--- src/rtl/prog_freq_divider.sv ---
// rtl/prog_freq_divider.sv - runtime-programmable clock divider with boundary-aligned divisor load
// Optional PFD_ODD_DUTY_EN adds a negedge stage giving 50 % duty for odd ratios.
module prog_freq_divider #(
    parameter int WIDTH       = 8,
    parameter int DEFAULT_DIV = 4
) (
    input  logic             clk,
    input  logic             rst,
    input  logic             en,
    input  logic [WIDTH-1:0] div_in,
    input  logic             load,
    output logic             clk_out,
    output logic             tick,
    output logic             pending,
    output logic             err
);

    typedef enum logic {
        ST_IDLE,
        ST_RUN
    } state_t;

    state_t           r_state;
    state_t           w_state_nx;
    logic [WIDTH-1:0] r_cnt;
    logic [WIDTH-1:0] w_cnt_nx;
    logic [WIDTH-1:0] r_div_act;
    logic [WIDTH-1:0] w_div_act_nx;
    logic [WIDTH-1:0] r_div_pend;
    logic [WIDTH-1:0] w_div_pend_nx;
    logic             r_pending;
    logic             w_pending_nx;
    logic             r_pos_q;
    logic             w_pos_nx;
    logic             r_tick;
    logic             w_tick_nx;
    logic             r_err;
    logic             w_err_nx;
    logic             w_load_ok;
    logic             w_apply;
    logic             w_run;
    logic             w_wrap;

    always_comb begin
        w_state_nx    = r_state;
        w_cnt_nx      = '0;
        w_apply       = 1'b0;
        w_run         = 1'b0;
        w_wrap        = (r_cnt == r_div_act - WIDTH'(1));
        w_load_ok     = load && (div_in >= WIDTH'(2));
        w_err_nx      = load && !w_load_ok;

        case (r_state)
            ST_IDLE: begin
                if (en) begin
                    w_state_nx = ST_RUN;
                    w_apply    = r_pending;
                    w_run      = 1'b1;
                end
            end
            ST_RUN: begin
                if (en) begin
                    w_cnt_nx = w_wrap ? '0 : r_cnt + WIDTH'(1);
                    w_apply  = w_wrap && r_pending;
                    w_run    = 1'b1;
                end else begin
                    w_state_nx = ST_IDLE;
                end
            end
            default: w_state_nx = ST_IDLE;
        endcase

        // A load on the boundary edge itself becomes pending for the following boundary
        w_div_act_nx  = w_apply ? r_div_pend : r_div_act;
        w_pending_nx  = w_load_ok ? 1'b1 : (w_apply ? 1'b0 : r_pending);
        w_div_pend_nx = w_load_ok ? div_in : r_div_pend;
        w_pos_nx      = w_run && (w_cnt_nx < (w_div_act_nx >> 1));
        w_tick_nx     = (r_state == ST_RUN) && en && (w_cnt_nx == r_div_act - WIDTH'(1));
    end

    always_ff @(posedge clk) begin
        if (rst) begin
            r_state    <= ST_IDLE;
            r_cnt      <= '0;
            r_div_act  <= WIDTH'(DEFAULT_DIV);
            r_div_pend <= WIDTH'(DEFAULT_DIV);
            r_pending  <= 1'b0;
            r_pos_q    <= 1'b0;
            r_tick     <= 1'b0;
            r_err      <= 1'b0;
        end else begin
            r_state    <= w_state_nx;
            r_cnt      <= w_cnt_nx;
            r_div_act  <= w_div_act_nx;
            r_div_pend <= w_div_pend_nx;
            r_pending  <= w_pending_nx;
            r_pos_q    <= w_pos_nx;
            r_tick     <= w_tick_nx;
            r_err      <= w_err_nx;
        end
    end

`ifdef PFD_ODD_DUTY_EN
    // Half-cycle extension: holds the high phase until the negedge after pos_q drops
    logic r_neg_q;

    always_ff @(negedge clk) begin
        if (rst) begin
            r_neg_q <= 1'b0;
        end else begin
            r_neg_q <= r_pos_q;
        end
    end

    assign clk_out = r_pos_q | (r_neg_q & r_div_act[0]);
`else
    assign clk_out = r_pos_q;
`endif

    assign tick    = r_tick;
    assign pending = r_pending;
    assign err     = r_err;

endmodule
--- config.mk ---
export PLATFORM = asap7
export DESIGN_NAME = prog_freq_divider
export DESIGN_NICKNAME = d
export VERILOG_FILES = /design/src/rtl/prog_freq_divider.sv
export SDC_FILE = /design/constraint.sdc
export NUM_CORES = 1
export LEC_CHECK = 0
export ABC_AREA = 1
export BUFFER_PORTS_ARGS = -buffer_cell BUFx4_ASAP7_75t_R
export CAP_MARGIN = 5
export CORE_MARGIN = 1
export CORE_UTILIZATION = 40
export CORNER = WC
export CTS_CLUSTER_DIAMETER = 50
export DETAILED_ROUTE_END_ITERATION = 10
export PLACE_DENSITY = 0.64
export SYNTH_ARGS = -nofsm -noshare
export SYNTH_HDL_FRONTEND = slang
export SYNTH_SLANG_ARGS = --single-unit
--- constraint.sdc ---
# times in ps, capacitances in fF
create_clock -name clk -period 745 [get_ports clk]
set_clock_uncertainty 20 [all_clocks]
set_input_delay 0 -clock clk [delete_from_list [all_inputs] [get_ports clk]]
set_output_delay 0 -clock clk [all_outputs]
set_load 2 [all_outputs]
--- asap7_excerpts/config.mk ---
# From asap7/config.mk (excerpt)
# The design's config.mk overrides what is set with ?=.
export DONT_USE_CELLS          = *x1p*_ASAP7* *xp*_ASAP7*
export DONT_USE_CELLS          += SDF* ICG*
export IO_PLACER_H             ?= M4
export IO_PLACER_V             ?= M5
export PLACE_DENSITY ?= 0.60
export MIN_ROUTING_LAYER       ?= M2
export MIN_CLK_ROUTING_LAYER   ?= M4
export MAX_ROUTING_LAYER       ?= M7
--- asap7_excerpts/tech.lef ---
# From asap7/lef/asap7_tech_1x_201209.lef (excerpt)
LAYER M1
  TYPE ROUTING ;
  DIRECTION VERTICAL ;
  PITCH 0.036 ;
  WIDTH 0.018 ;
END M1
LAYER M2
  TYPE ROUTING ;
  DIRECTION HORIZONTAL ;
  WIDTH 0.018 ;
  PITCH 0.045 0.036 ;
END M2
LAYER M3
  TYPE ROUTING ;
  DIRECTION VERTICAL ;
  PITCH 0.036 ;
  WIDTH 0.018 ;
END M3
LAYER M4
  TYPE ROUTING ;
  DIRECTION HORIZONTAL ;
  PITCH 0.048 ;
  WIDTH 0.024 ;
END M4
LAYER M5
  TYPE ROUTING ;
  DIRECTION VERTICAL ;
  PITCH 0.048 ;
  WIDTH 0.024 ;
END M5
LAYER M6
  TYPE ROUTING ;
  DIRECTION HORIZONTAL ;
  PITCH 0.064 ;
  WIDTH 0.032 ;
END M6
LAYER M7
  TYPE ROUTING ;
  DIRECTION VERTICAL ;
  PITCH 0.064 ;
  WIDTH 0.032 ;
  TYPE ROUTING ;
  DIRECTION VERTICAL ;
END M7
# From asap7/lef/asap7sc7p5t_28_R_1x_220121a.lef (excerpt)
SITE asap7sc7p5t
  CLASS CORE ;
  SIZE 0.054 BY 0.270 ;
END asap7sc7p5t
--- asap7_excerpts/setRC.tcl ---
# From asap7/setRC.tcl (excerpt)
# Resistance in kohm and capacitance in fF, per um of wire. Final timing uses extracted values instead.
set_layer_rc -layer M2 -resistance 4.62311E-02 -capacitance 1.84542E-01
set_layer_rc -layer M3 -resistance 3.63251E-02 -capacitance 1.53955E-01
set_layer_rc -layer M4 -resistance 2.03083E-02 -capacitance 1.89434E-01
set_layer_rc -layer M5 -resistance 1.93005E-02 -capacitance 1.71593E-01
set_layer_rc -layer M6 -resistance 1.18619E-02 -capacitance 1.76146E-01
set_layer_rc -layer M7 -resistance 1.25311E-02 -capacitance 1.47030E-01
set_wire_rc -signal -resistance 3.23151E-02 -capacitance 1.73323E-01
set_wire_rc -clock -resistance 5.13971E-02 -capacitance 1.44549E-01
--- asap7_excerpts/cells.lib ---
/* An excerpt, not the whole library; the values are those that the flow read. Cells: for some kinds
   of gate, the type with the most instances after synthesis of the first run. It also covers part
   of the worst setup path after synthesis of the first run. Delay tables are given for some arcs of
   that path, cut to the rows and columns near its slews and loads. Of an arc's conditions, only
   those that set its delay on the path are kept. Further tables are examples, with their first few
   index points only. Units and nominal conditions, the same in each file, are given once.
   Everything else is left out. */
/* asap7/lib/NLDM/asap7sc7p5t_AO_RVT_SS_nldm_211120.lib.gz */
library (asap7sc7p5t_AO_RVT_SS_nldm_211120) {
  delay_model : table_lookup;
  capacitive_load_unit (1,ff);
  leakage_power_unit : "1pW";
  time_unit : "1ps";
  voltage_unit : "1V";
  nom_temperature : 100;
  nom_voltage : 0.63;
  operating_conditions (PVT_0P63V_100C) {
    process : 1;
    temperature : 100;
    voltage : 0.63;
  }
  lu_table_template (delay_template_7x7_x1) {
    variable_1 : input_net_transition;
    variable_2 : total_output_net_capacitance;
  }
  cell (AOI21x1_ASAP7_75t_R) {
    area : 0.11664;
    pin (Y) {
      direction : output;
      function : "(!A1 * !B) + (!A2 * !B)";
      timing () {
        related_pin : "A2";
        timing_sense : negative_unate;
        timing_type : combinational;
        cell_rise (delay_template_7x7_x1) {
          index_1 ("20, 40, 80");
          index_2 ("0.36, 0.72");
          values ( \
            "16.424, 18.8221", \
            "19.9613, 22.8421", \
            "24.6821, 28.2825" \
          );
        }
      }
      timing () {
        related_pin : "B";
        timing_sense : negative_unate;
        timing_type : combinational;
        when : "(A1 * !A2)";
        cell_rise (delay_template_7x7_x1) {
          index_1 ("20, 40");
          index_2 ("0.36, 0.72, 1.44, 2.88");
          values ( \
            "17.0664, 19.4792, 24.1901, 33.5064", \
            "21.4104, 24.5949, 30.3571, 39.7861" \
          );
        }
      }
    }
    pin (A1) {
      direction : input;
      capacitance : 1.02945;
    }
    pin (A2) {
      direction : input;
      capacitance : 0.885352;
    }
    pin (B) {
      direction : input;
      capacitance : 1.06635;
    }
  }
}
/* asap7/lib/NLDM/asap7sc7p5t_INVBUF_RVT_SS_nldm_220122.lib.gz */
library (asap7sc7p5t_INVBUF_RVT_SS_nldm_211120) {
  cell (INVx1_ASAP7_75t_R) {
    area : 0.04374;
    leakage_power () {
      value : 707.158;
    }
    pin (Y) {
      direction : output;
      function : "!A";
    }
    pin (A) {
      direction : input;
      capacitance : 0.578766;
    }
  }
}
/* asap7/lib/NLDM/asap7sc7p5t_OA_RVT_SS_nldm_211120.lib.gz */
library (asap7sc7p5t_OA_RVT_SS_nldm_211120) {
  lu_table_template (delay_template_7x7_x1) {
    variable_1 : input_net_transition;
    variable_2 : total_output_net_capacitance;
  }
  cell (OAI21x1_ASAP7_75t_R) {
    area : 0.11664;
    pin (Y) {
      direction : output;
      function : "(!A1 * !A2) + (!B)";
      timing () {
        related_pin : "A1";
        timing_sense : negative_unate;
        timing_type : combinational;
        cell_fall (delay_template_7x7_x1) {
          index_1 ("20, 40, 80");
          index_2 ("0.72, 1.44");
          values ( \
            "14.4147, 17.9204", \
            "17.9391, 22.0894", \
            "23.0167, 28.4098" \
          );
        }
      }
    }
    pin (A1) {
      direction : input;
      capacitance : 1.02824;
    }
    pin (A2) {
      direction : input;
      capacitance : 0.874367;
    }
    pin (B) {
      direction : input;
      capacitance : 1.16756;
    }
  }
}
/* asap7/lib/NLDM/asap7sc7p5t_SEQ_RVT_SS_nldm_220123.lib */
library (asap7sc7p5t_SEQ_RVT_SS_nldm_220123) {
  lu_table_template (delay_template_7x7) {
    variable_1 : input_net_transition;
    variable_2 : total_output_net_capacitance;
  }
  power_lut_template (passive_power_template_7x1) {
    variable_1 : input_transition_time;
  }
  cell (DFFHQNx1_ASAP7_75t_R) {
    area : 0.2916;
    leakage_power () {
      value : 3148.24;
    }
    pin (QN) {
      direction : output;
      function : "IQN";
      timing () {
        related_pin : "CLK";
        timing_sense : non_unate;
        timing_type : rising_edge;
        cell_fall (delay_template_7x7) {
          index_1 ("5, 10");
          index_2 ("1.44, 2.88, 5.76, 11.52");
          values ( \
            "77.2515, 90.3294, 109.369, 140.568", \
            "79.0601, 92.1511, 111.196, 142.39" \
          );
        }
      }
    }
    pin (CLK) {
      direction : input;
      capacitance : 0.446638;
      internal_power () {
        when : "(!D * !QN)";
        fall_power (passive_power_template_7x1) {
          index_1 ("5, 10, 20");
          values ( \
            "0.451302, 0.449199, 0.445102" \
          );
        }
      }
    }
    pin (D) {
      direction : input;
      capacitance : 0.524726;
    }
    ff (IQN,IQNN) {
      clocked_on : "CLK";
      next_state : "!D";
    }
  }
}
/* asap7/lib/NLDM/asap7sc7p5t_SIMPLE_RVT_SS_nldm_211120.lib.gz */
library (asap7sc7p5t_SIMPLE_RVT_SS_nldm_211120) {
  lu_table_template (delay_template_7x7_x1) {
    variable_1 : input_net_transition;
    variable_2 : total_output_net_capacitance;
  }
  power_lut_template (power_template_7x7_x1) {
    variable_1 : input_transition_time;
    variable_2 : total_output_net_capacitance;
  }
  cell (NAND2x1_ASAP7_75t_R) {
    area : 0.08748;
    leakage_power () {
      value : 1019.9;
    }
    pin (Y) {
      direction : output;
      function : "(!A) + (!B)";
      timing () {
        related_pin : "B";
        timing_sense : negative_unate;
        timing_type : combinational;
        cell_rise (delay_template_7x7_x1) {
          index_1 ("40, 80");
          index_2 ("0.72, 1.44");
          values ( \
            "23.1055, 29.3877", \
            "30.7731, 39.3122" \
          );
        }
        cell_fall (delay_template_7x7_x1) {
          index_1 ("20, 40, 80, 160");
          index_2 ("0.72, 1.44, 2.88");
          values ( \
            "13.6523, 17.3212, 23.6727", \
            "17.6222, 22.6604, 30.5918", \
            "22.5577, 29.4689, 40.4363", \
            "28.3729, 38.0318, 53.0942" \
          );
        }
      }
      internal_power () {
        related_pin : "B";
        rise_power (power_template_7x7_x1) {
          index_1 ("5, 10, 20");
          index_2 ("0.72, 1.44");
          values ( \
            "0.154834, 0.159677", \
            "0.148475, 0.154539", \
            "0.143537, 0.146808" \
          );
        }
      }
    }
    pin (A) {
      direction : input;
      capacitance : 0.924899;
    }
    pin (B) {
      direction : input;
      capacitance : 0.924444;
    }
  }
  cell (NOR2x1_ASAP7_75t_R) {
    area : 0.08748;
    leakage_power () {
      value : 1352.53;
    }
    pin (Y) {
      direction : output;
      function : "(!A * !B)";
      timing () {
        related_pin : "B";
        timing_sense : negative_unate;
        timing_type : combinational;
        cell_fall (delay_template_7x7_x1) {
          index_1 ("40, 80, 160");
          index_2 ("2.88, 5.76");
          values ( \
            "33.9297, 48.0459", \
            "46.3748, 63.4005", \
            "64.1508, 87.6635" \
          );
        }
      }
    }
    pin (A) {
      direction : input;
      capacitance : 0.940205;
    }
    pin (B) {
      direction : input;
      capacitance : 0.955654;
    }
  }
}
== Yosys cells after proc, flatten, opt, wreduce, memory -nomap -nowiden ==
Cells that the tools add are included.
W data, S select, Z words.

* Flip-flop bits (word level): 29
* Bits of input ports: 12
* Output and inout port bits: 4
* Word-level logic and storage cells: 34

* $add $sub $neg: 2
* Order comparisons: 2
* Eq/ne operators: 2
* Multiplexer cells: 10
* Bitwise operators: 1
* Reductions and logical operators: 8

{| class="wikitable"
|+ Operators with widths
! cell !! count
|-
| $mux W8 || 4
|-
| $eq A8 B8 Y1 || 2
|-
| $add A8 B1 Y8 const B || 1
|-
| $ge A8 B2 Y1 const B || 1
|-
| $lt A8 B7 Y1 || 1
|-
| $sub A8 B1 Y8 const B || 1
|-
| $logic_and A1 B1 Y1 || 6
|-
| $mux W1 || 5
|-
| $pmux W1 S2 || 1
|-
| $reduce_bool A2 Y1 || 1
|-
| $logic_not A1 Y1 || 1
|-
| $not A1 Y1 || 1
|}

== Longest topological paths before layout ==
Gate-level depths: netlist of the first run.

* Depth in word-level cells: 8
* Mapped depth: 16
* Mapped depth without buffers: 15

== Worst setup path before layout of the first run ==
OpenSTA, ideal clock, no wires.

* Kind: register to register
* Start: register r_div_act[2]
* End: register r_pos_q, in the netlist clk_out
* Library setup time: 30.0 ps
* Arrival: 609.1 ps
* Required time: 695.0 ps
* Slack: 85.9 ps
* Stages on the path, launching flop included: 14
* Buffers on the path: 0
* Period minus slack after synthesis: 659.1 ps
* Cell sequence: DFFHQNx1 -> NAND2x1 -> NOR2x2 -> NAND2x2 -> NAND2x1 -> NAND3x1 -> AOI211x1 -> AOI21x1 -> NOR2x1 -> NAND2x1 -> AOI21x1 -> AOI21x1 -> OAI21x1 -> AOI21x1

* Cells in the longest elaborated chain, start to end: 8
* Elaborated cells on any way between the ends: 11
* Classes of those cells: add/sub: 1; order compare: 1; eq/ne: 1; mux: 6; reduce/logical: 2

{| class="wikitable"
|+ Ends and longest elaborated chain
! what !! RTL line !! RTL
|-
| from (decl) || 27 || <nowiki>logic [WIDTH-1:0] r_div_act;</nowiki>
|-
| from (signal assigned) || 85 || <nowiki>r_div_act <= WIDTH'(DEFAULT_DIV);</nowiki>
|-
| from (signal assigned) || 94 || <nowiki>r_div_act <= w_div_act_nx;</nowiki>
|-
| $sub A8 B1 Y8 || 49 || <nowiki>w_wrap = (r_cnt == r_div_act - WIDTH'(1));</nowiki>
|-
| $eq A8 B8 Y1 || 49 ||
|-
| $logic_and A1 B1 Y1 || 64 || <nowiki>w_apply = w_wrap && r_pending;</nowiki>
|-
| $mux W1 || 62 || <nowiki>if (en) begin</nowiki>
|-
| $pmux W1 S2 || 53 || <nowiki>case (r_state)</nowiki>
|-
| $mux W8 || 74 || <nowiki>w_div_act_nx = w_apply ? r_div_pend : r_div_act;</nowiki>
|-
| $lt A8 B7 Y1 * || 77 || <nowiki>w_pos_nx = w_run && (w_cnt_nx < (w_div_act_nx >> 1));</nowiki>
|-
| $logic_and A1 B1 Y1 * || 77 ||
|-
| to (signal assigned) || 97 || <nowiki>r_pos_q <= w_pos_nx;</nowiki>
|-
| to (decl) || 33 || <nowiki>logic r_pos_q;</nowiki>
|}

Every way passes the cells marked *; elsewhere a longest branch is shown, timed or not.
A chain may end at the register's enable or synchronous reset.

== Worst setup path in the final report of the first run ==
* Start: register r_div_act[3]
* End: register r_pos_q, in the netlist clk_out

Same word-level chain as after synthesis.

== The excerpt's cells in the synthesized netlist of the first run ==
{| class="wikitable"
|+ Cells by type
! cell type !! count !! area (um^2)
|-
| INVx1 || 46 || 2.012
|-
| NAND2x1 || 42 || 3.674
|-
| NOR2x1 || 37 || 3.237
|-
| DFFHQNx1 || 29 || 8.456
|-
| OAI21x1 || 28 || 3.266
|-
| AOI21x1 || 26 || 3.033
|-
| other types (22) || 95 || 11.679
|-
| total || 303 || 35.356
|}

== Worst setup path after synthesis of the first run, arc by arc ==
OpenSTA, ideal clock, no wires.

* Kind: register to register
* Launch clock arrival: 0.0 ps

{| class="wikitable"
|+ Arcs
! cell type !! pins !! transitions !! input slew (ps) !! fanout !! output load (fF) !! arc delay (ps)
|-
| DFFHQNx1 || CLK->QN || rise->fall || 0.0 || 5 || 4.42 || 98.7
|-
| NAND2x1 || A->Y || fall->rise || 69.2 || 5 || 5.99 || 73.0
|-
| NOR2x2 || B->Y || rise->fall || 102.3 || 3 || 2.99 || 39.6
|-
| NAND2x2 || B->Y || fall->rise || 40.0 || 6 || 5.94 || 40.0
|-
| NAND2x1 || B->Y || rise->fall || 54.0 || 2 || 2.13 || 29.4
|-
| NAND3x1 || A->Y || fall->rise || 33.9 || 2 || 1.64 || 30.6
|-
| AOI211x1 || A1->Y || rise->fall || 45.0 || 2 || 2.06 || 42.5
|-
| AOI21x1 || A1->Y || fall->rise || 58.0 || 10 || 8.82 || 79.7
|-
| NOR2x1 || B->Y || rise->fall || 135.1 || 4 || 2.96 || 59.2
|-
| NAND2x1 || B->Y || fall->rise || 68.6 || 2 || 1.40 || 36.0
|-
| AOI21x1 || A2->Y || rise->fall || 41.1 || 1 || 1.06 || 20.7
|-
| AOI21x1 || B->Y || fall->rise || 31.8 || 1 || 1.03 || 24.8
|-
| OAI21x1 || A1->Y || rise->fall || 30.3 || 1 || 0.88 || 17.1
|-
| AOI21x1 || A2->Y || fall->rise || 21.6 || 1 || 0.52 || 17.8
|}

* Arrival: 609.1 ps
* Required time: 695.0 ps
* Slack: 85.9 ps

==> impl_metrics.json, run 1 <==
{
  "status": "complete, no violations",
  "fin_setup_tns_ps": 0,
  "synth_area_per_cell_um2": 0.117,
  "route.m4.wl_um": 38,
  "finalSetupViolations": 0,
  "vias": 2473,
  "async_flop_share_pct": 0,
  "grt-ovfl-total": 0,
  "p_per_area_nw_per_um2": 2420,
  "syn_area_um2": 35.4,
  "drtPass1Iterations": 2,
  "period_share_pct": 93.5,
  "vias_per_cell": 6.03,
  "cp_slowest_cell": "DFFHQNx1",
  "rows": 34,
  "core_um2": 85.8,
  "layout.nets": 353,
  "netlist-cell-type-count": 28,
  "crit_buf_inv": 1,
  "cts.clk_slew.worst_paths_ps": 48,
  "grt_usage_pct": 6.10,
  "fmax_ghz": 1.43,
  "boundaryPins": 16,
  "place_area_um2": 38.0,
  "drcViolationCount": 0,
  "dp_cells": 376,
  "worst_pin_slew_ps": 197,
  "critPathLaunchType": "register",
  "antennaDiodeCount": 0,
  "dp_hpwl_um": 494,
  "cts_max_level": 2,
  "grt_pass1_wl_um": 1060,
  "cp-end-kind": "register",
  "cp_common_cell": "NAND2x1",
  "critical_path_class": "register to register",
  "cp_top_family": "simple AND/OR/NAND/NOR gates",
  "post-route-min-period_ps": 697,
  "reg2reg_depth": 15,
  "hold_viol": 0,
  "syn2layout_area_growth_pct": 16.2,
  "final_cell_mix": "INVx1 (46), NAND2x1 (42), BUFx2 (38)",
  "worst_path_largest_cell_delay_ps": 104,
  "cts_tree": "built",
  "syn_nets": 315,
  "die_w_um": 11.4,
  "hold_depth": 5,
  "power_mw": 0.0994,
  "dieHeight_um": 11.4,
  "cp.depth": 15,
  "ir_drop_uv": 808,
  "start_util_pct": 41.2,
  "port_buffers": 15,
  "m2_length_um": 252,
  "rsz0062_at_grt": "no",
  "crit_fanout": 7,
  "p_leak_nw": 496,
  "clock_path_buffers": 2,
  "wire_per_inst_um": 1.50,
  "gp_congestion": 0.544,
  "dp_slack_ps": 54.3,
  "antenna_left": 0,
  "grt_start_max_net_pins": 19,
  "final_common_cell": "INVx1",
  "drive_gt1_share_pct": 25.7,
  "synth_flop_cell": "DFFHQNx1",
  "instances_no_fill": 410,
  "required_ps": 780,
  "netlist_instances": 303,
  "drv_slew": 0,
  "fin_hold_ws_ps": 2.30,
  "ys_seq_area_share_pct": 23.9,
  "ys_warn_count": 1,
  "dieArea_um2": 130,
  "cap_violations": 0,
  "clk_latency_ps": 77,
  "path_cells": "NAND2x1 -> NOR2x2 -> NAND2x2 -> OAI21x1 -> NAND3x1 -> NAND2x1 -> NOR2x1 -> AOI21x1 -> NAND2x1 -> INVx1 -> AOI21x1 -> NOR2x1 -> NAND2x1 -> NOR2x1 -> AOI21x1",
  "crit_arrival_ps": 731,
  "clkSinkCount": 29,
  "hp-class": "input pin to register",
  "slew-limit-headroom_pct": 38.3,
  "ys_seq_elements": 29,
  "drt-initial-drc-count": 39,
  "fin_util_pct": 47.9,
  "grt_pass1_vias": 2412,
  "post-cts-setup-buffers": 0,
  "cts_resized": 0,
  "fin_area_um2": 41.1,
  "fin_ws_ps": 48.1,
  "wl_um": 617,
  "cts-root-buf": "BUFx2",
  "dr_wl_m3_um": 318,
  "cts_made_buffers": 5
}
==> cell type report <==
| class | instances | area [µm²] |
|---|---|---|
| Tap cell | 68 | 1.98 |
| Multi-Input combinational cell | 210 | 23.4 |
| Fill cell | 436 | 44.7 |
| Timing Repair Buffer | 48 | 3.94 |
| Clock buffer | 8 | 1.21 |
| Inverter | 47 | 2.07 |
| Sequential cell | 29 | 8.46 |
==> synth_stat cells, types with 2 or more instances <==
cell type,number,area [µm²]
AND2x2,5,0.437
AND3x1,7,0.612
AO21x1,6,0.525
AO22x1,3,0.394
AOI21x1,26,3.03
BUFx2,14,1.02
BUFx6f,2,0.292
DFFHQNx1,29,8.46
INVx1,46,2.01
NAND2x1,42,3.67
NAND2x2,2,0.292
NAND3x1,18,2.89
NOR2x1,37,3.24
NOR3x1,5,0.802
OA211x2,6,0.700
OA21x2,4,0.408
OAI21x1,28,3.27
OR3x1,2,0.175
XNOR2x2,2,0.321
XOR2x2,11,1.76
==> sequential cells by signal (all words and copies together), names as in the netlist <==
signal / flops
clk_out: 1
err: 1
pending: 1
r_cnt: 8
r_div_act: 8
r_div_pend: 8
r_state: 1
tick: 1
==> layer usage <==
layer / vias to the layer above / share of wire [%] / track usage [%]
M7: - / 0 / 0
M1: 1047 / - / -
M6: 0 / 0 / 0
M2: 1328 / 41 / 13.2
M3: 88 / 52 / 13.1
M5: 0 / 1.3 / 1.24
M4: 10 / 6.2 / 1.89
==> power by group <==
group          internal, mW  switching [mW]  total, mW
Combinational       0.00922          0.0119     0.0215
Clock                0.0246          0.0140     0.0387
Sequential           0.0376         0.00144     0.0391
==> cell families (layout without fill, tap and decap cells) <==
group,Yosys count,in the layout,synth area share (%)
AO/OA/AOI/OAI,77,77,25.4
XOR/XNOR,13,13,5.90
buffers and inverters,64,103,9.81
flip-flops,29,29,23.9
AND/OR/NAND/NOR,120,120,35.0
==> tightest hold or removal path, delay by kind of cell <==
| kind | cells | cell delay, ps |
|---|---|---|
| buffers and inverters | 3 | 81 |
| AOI/OAI and AO/OA | 2 | 44 |
==> path summary, 6_finish.rpt <==
path / start / end / slack (ps)
hold / removal: en / pending / 2
setup / recovery: r_div_act[3] / clk_out / 48
hold reg to reg: r_div_pend[0] / r_div_act[0] / 86
setup reg to reg: r_div_act[3] / clk_out / 48
==> repair_timing <==
action,4_1_cts,5_1_grt
endpoints found under the hold margin,19,0
hold buffers,26,0
endpoints found under the setup margin,0,0
No activity file was read; power rests on OpenSTA's default activity.
==> inputs of run 2 (changes only) <==
--- a/config.mk
+++ b/config.mk
@@ -13,7 +13,7 @@
 export CORNER = WC
 export CTS_CLUSTER_DIAMETER = 50
 export DETAILED_ROUTE_END_ITERATION = 10
-export PLACE_DENSITY = 0.64
+export PLACE_DENSITY_LB_ADDON = 0.1
 export SYNTH_ARGS = -nofsm -noshare
 export SYNTH_HDL_FRONTEND = slang
 export SYNTH_SLANG_ARGS = --single-unit
==> constraint.sdc (replaced) <==
# times in ps, capacitances in fF
create_clock -name clk -period 810 [get_ports clk]
set_clock_uncertainty 20 [all_clocks]
set_input_delay 0 -clock clk [delete_from_list [all_inputs] [get_ports clk]]
set_output_delay 0 -clock clk [all_outputs]
set_load 2 [all_outputs]
==> run 2 against run 1 <==
  * Sequential cell count unchanged
  * Final cell count is 0.98% lower
  * Fmax fell by 3.8%
  * Worst setup slack improved by 38 ps
  * Utilization is 0.77 points lower
  * Critical path depth shrank 2
  * Register-to-register slack improved by 38 ps
  * Count of clock-buffer cells in the layout is the same
  * Critical path type unchanged
  * Highest routed layer unchanged
==> impl_metrics.json, run 2 (synthesis results as in run 1) <==
{
  "path_cells": "NAND2x1 -> NOR3x1 -> NAND3x1 -> NAND3x1 -> NAND2x1 -> NOR2x1 -> AOI21x1 -> NOR2x1 -> NAND2x1 -> AOI21x1 -> AOI21x1 -> OAI21x1 -> AOI21x1",
  "gp_congestion": 0.565,
  "drive_gt1_share_pct": 24.9,
  "cp-startpoint": "r_div_act[2]",
  "cts_made_buffers": 5,
  "grt_pass1_vias": 2316,
  "dieArea_um2": 130,
  "drv_slew": 0,
  "rsz0062_at_grt": "no",
  "fin_util_pct": 47.1,
  "dp_hpwl_um": 513,
  "r2r_slack_ps": 86,
  "hp-class": "input pin to register",
  "cp_slowest_cell": "DFFHQNx1",
  "boundaryPins": 16,
  "cp_common_cell": "AOI21x1",
  "clkSinkCount": 29,
  "fin_hold_ws_ps": 8.53,
  "critical_path_class": "register to register",
  "cp-end-kind": "register",
  "critPathLaunchType": "register",
  "cp_top_family": "simple AND/OR/NAND/NOR gates",
  "antennaDiodeCount": 0,
  "layout.nets": 349,
  "drtPass1Iterations": 2,
  "fin_ws_ps": 85.6,
  "crit_buf_inv": 0,
  "vias": 2431,
  "status": "complete, no violations",
  "grt-ovfl-total": 0,
  "post-route-min-period_ps": 724,
  "cts_max_level": 2,
  "vias_per_cell": 5.99,
  "rows": 34,
  "final_common_cell": "INVx1",
  "clk_latency_ps": 77,
  "crit_arrival_ps": 761,
  "required_ps": 846,
  "finalSetupViolations": 0,
  "p_leak_nw": 481,
  "cts.clk_slew.worst_paths_ps": 50,
  "fin_setup_tns_ps": 0,
  "n_fill_cell": 452,
  "core_um2": 85.8,
  "die_w_um": 11.4,
  "antenna_left": 0,
  "clock_path_buffers": 2,
  "dieHeight_um": 11.4,
  "reg2reg_to": "clk_out",
  "dp_slack_ps": 85.7,
  "grt_start_max_net_pins": 19,
  "cp.depth": 13,
  "wl_um": 643,
  "crit_path_end": "clk_out",
  "reg2reg_depth": 13,
  "reg_top3": "r_cnt (8), r_div_act (8), r_div_pend (8)",
  "cts-root-buf": "BUFx2",
  "wire_per_inst_um": 1.58,
  "period_share_pct": 89.4,
  "grt_usage_pct": 6.43,
  "slew-limit-headroom_pct": 28.0,
  "r2r-start": "r_div_act[2]",
  "cts_tree": "built",
  "cap_violations": 0,
  "ir_drop_uv": 625,
  "crit_fanout": 10,
  "worst_path_largest_cell_delay_ps": 117,
  "syn2layout_area_growth_pct": 14.4,
  "drcViolationCount": 0,
  "fmax_ghz": 1.38,
  "p_per_area_nw_per_um2": 2030,
  "port_buffers": 15,
  "grt_pass1_wl_um": 1100,
  "worst_pin_slew_ps": 230,
  "start_util_pct": 41.2,
  "drt-initial-drc-count": 36,
  "hold_viol": 0,
  "final_cell_mix": "INVx1 (46), NAND2x1 (42), NOR2x1 (37)",
  "post-cts-setup-buffers": 0
}
## run 2: cell count changes in the layout (fill, tap and decap cells not counted)
cell | before | now
BUFx2 | 38 | 35
BUFx24 | 1 | 0
## run 2: metrics by stage
step	cell area, µm²	total power, mW	cells
2_1_floorplan	35.4	0.0533	303
3_3_place_gp	37.7	0.0556	372
3_5_place_dp	37.7	0.0556	372
4_1_cts	40.4	0.0823	405
5_1_grt	40.4	0.0847	406
6_report	40.4	0.0820	406
## run 2: worst min-delay path by stage
stage / startpoint / end / slack [ps] / cells after the start
after floorplan: rst / r_state / -22 / 1
after global placement: rst / pending / 32 / 2
after detailed placement: rst / pending / 32 / 2
after CTS: load / err / 0.2 / 5
after global routing: div_in[5] / r_div_pend[5] / 4 / 4
final: div_in[0] / r_div_pend[0] / 9 / 4
## run 2: final cells by class
class                   instances  area, µm²  area share, %
repair buffers                 44       3.65           9.02
inverters                      47       2.07           5.12
multi-input cells             210       23.4           58.0
clock buffers                   8      0.846           2.09
flip-flops and latches         29       8.46           20.9
well taps                      68       1.98           4.90
## run 2: worst reg2reg max path: cells and delay by family, from the launching register on
family	cells	stage delay, ps
simple gates	8	397
flops	1	117
compound gates	5	173
## run 2: repair_timing
action,CTS,global route
gates resized for setup,0,0
hold buffers,25,1
endpoints found under the setup margin,0,0
endpoints found under the hold margin,19,1
## run 2: per-layer routing
metal | GRT usage [%] | vias to the layer above | routed length, µm
M1 | - | 1039 | -
M2 | 14.6 | 1317 | 275
M3 | 13.3 | 68 | 327
M4 | 1.59 | 7 | 30
M5 | 1.59 | 0 | 9
M6 | 0 | 0 | 0
M7 | 0 | - | 0
## run 2: report_power, final
group          internal [mW]  total (mW)  leakage [nW]  switching [mW]
clock                 0.0139      0.0263          14.1          0.0124
combinational        0.00830      0.0195           389          0.0108
sequential            0.0346      0.0362          78.6         0.00150
==> inputs of run 3 (changes only) <==
--- a/config.mk
+++ b/config.mk
@@ -8,6 +8,8 @@
 export ABC_AREA = 1
 export BUFFER_PORTS_ARGS = -buffer_cell BUFx4_ASAP7_75t_R
 export CAP_MARGIN = 5
+export CELL_PAD_IN_SITES_DETAIL_PLACEMENT = 1
+export CELL_PAD_IN_SITES_GLOBAL_PLACEMENT = 1
 export CORE_MARGIN = 1
 export CORE_UTILIZATION = 40
 export CORNER = WC
==> run 3 against run 2 <==
  * Sequential power about the same
  * Die area unchanged
  * Cell area decreased by 0.72%
  * Register-to-register slack better by 2 ps
  * Critical path depth stayed put
==> impl_metrics.json, run 3 (synthesis results as in run 1) <==
{
  "cts_made_buffers": 5,
  "r2r_slack_ps": 87,
  "cts_tree": "built",
  "p_leak_nw": 474,
  "final_common_cell": "INVx1",
  "final-seq-area_um2": 8.46,
  "grt_start_max_net_pins": 19,
  "start_util_pct": 41.2,
  "hp-class": "input pin to register",
  "dp_cells": 372,
  "worst_pin_slew_ps": 225,
  "gp_congestion": 0.545,
  "port_buffers": 15,
  "vias": 2403,
  "drive_gt1_share_pct": 24.6,
  "fin_setup_tns_ps": 0,
  "dieHeight_um": 11.4,
  "reg2reg_depth": 13,
  "core_um2": 85.8,
  "fin_hold_ws_ps": 4.72,
  "period_share_pct": 89.2,
  "cp-end-kind": "register",
  "syn2layout_area_growth_pct": 13.5,
  "rows": 34,
  "layout.nets": 348,
  "cts-root-buf": "BUFx2",
  "slew-limit-headroom_pct": 29.8,
  "required_ps": 844,
  "die_w_um": 11.4,
  "grt-ovfl-total": 0,
  "n_fill_cell": 612,
  "wire_per_inst_um": 1.71,
  "reg2reg_to": "clk_out",
  "vias_per_cell": 5.93,
  "ir_drop_uv": 597,
  "p_per_area_nw_per_um2": 1900,
  "hold_depth": 5,
  "status": "complete, no violations",
  "post-cts-setup-buffers": 0,
  "antenna_left": 0,
  "power_mw": 0.0764,
  "hold_path_end": "err",
  "rsz0062_at_grt": "no",
  "post-route-min-period_ps": 723,
  "hold_start": "div_in[6]",
  "multiInputGateArea_um2": 23.4,
  "grt_pass1_wl_um": 1150,
  "clkSinkCount": 29,
  "dp_slack_ps": 82.4,
  "drtPass1Iterations": 3,
  "fin_ws_ps": 87.5,
  "antennaDiodeCount": 0,
  "boundaryPins": 16,
  "cts_max_level": 2,
  "cap_violations": 0,
  "dieArea_um2": 130,
  "wl_um": 692,
  "drv_slew": 0,
  "fin_area_um2": 40.1,
  "reg_top3": "r_cnt (8), r_div_act (8), r_div_pend (8)",
  "drt-initial-drc-count": 19,
  "finalSetupViolations": 0,
  "hold_viol": 0,
  "drcViolationCount": 0,
  "grt_usage_pct": 6.77,
  "critical_path_class": "register to register",
  "grt_pass1_vias": 2344,
  "fmax_ghz": 1.38,
  "cts.clk_slew.worst_paths_ps": 47,
  "place_area_um2": 37.7,
  "crit_fanout": 10,
  "r2r-start": "r_div_act[2]",
  "clk_latency_ps": 76,
  "clock_path_buffers": 2,
  "dp_hpwl_um": 543,
  "critPathLaunchType": "register",
  "instances_no_fill": 405,
  "fin_util_pct": 46.8,
  "crit_arrival_ps": 757,
  "final_cell_mix": "INVx1 (46), NAND2x1 (42), NOR2x1 (37)"
}
-- run 3: changes by cell type in the layout (fill, tap and decap cells not counted) --
cell / previous run / this run
BUFx10: 2 / 0
BUFx4f: 0 / 1
INVx3: 0 / 1
BUFx2: 35 / 34
-- run 3: critical path: stages (launching register included) --
cell      delay, ps
DFFHQNx1        116
NAND2x1          77
NOR2x2           42
NAND2x2          43
NAND2x1          31
NAND3x1          35
AOI211x1         45
AOI21x1          89
NOR2x1           69
NAND2x1          42
AOI21x1          22
AOI21x1          28
OAI21x1          21
AOI21x1          19
-- run 3: what timing repair did --
item                       4_1_cts  5_1_grt
gates resized for setup          0        0
hold buffers                    25        0
setup endpoints to repair        0        0
hold endpoints to repair        19        0
-- run 3: area by class of cell --
| class | count | area share (%) |
|---|---|---|
| clock buffer | 7 | 1.38 |
| clock inverter | 1 | 0.182 |
| inverter | 47 | 5.16 |
| multi-input combinational | 210 | 58.4 |
| sequential | 29 | 21.1 |
| tap | 68 | 4.94 |
| timing repair buffer | 43 | 8.90 |
-- run 3: worst max-delay path by stage --
stage                      start       to  slack [ps]
finish              r_div_act[2]  clk_out          87
global route        r_div_act[2]  clk_out          44
CTS                 r_div_act[2]  clk_out          76
detailed placement  r_div_act[2]  clk_out          82
global placement    r_div_act[2]  clk_out          83
floorplan           r_div_act[2]  clk_out         151
-- run 3: power breakdown --
part	leakage, nW	internal, mW	switching [mW]
sequential	78.6	0.0346	0.00149
combinational	387	0.00830	0.0109
clock	8.60	0.00802	0.0126
total	474	0.0509	0.0250
-- run 3: layer usage --
layer | track usage (%) | wire [µm] | vias up
M3 | 13.5 | 335 | 48
M1 | - | - | 1037
M4 | 1.71 | 28 | 9
M6 | 0 | 0 | 0
M5 | 1.68 | 11 | 0
M7 | 0 | 0 | -
M2 | 15.8 | 317 | 1309
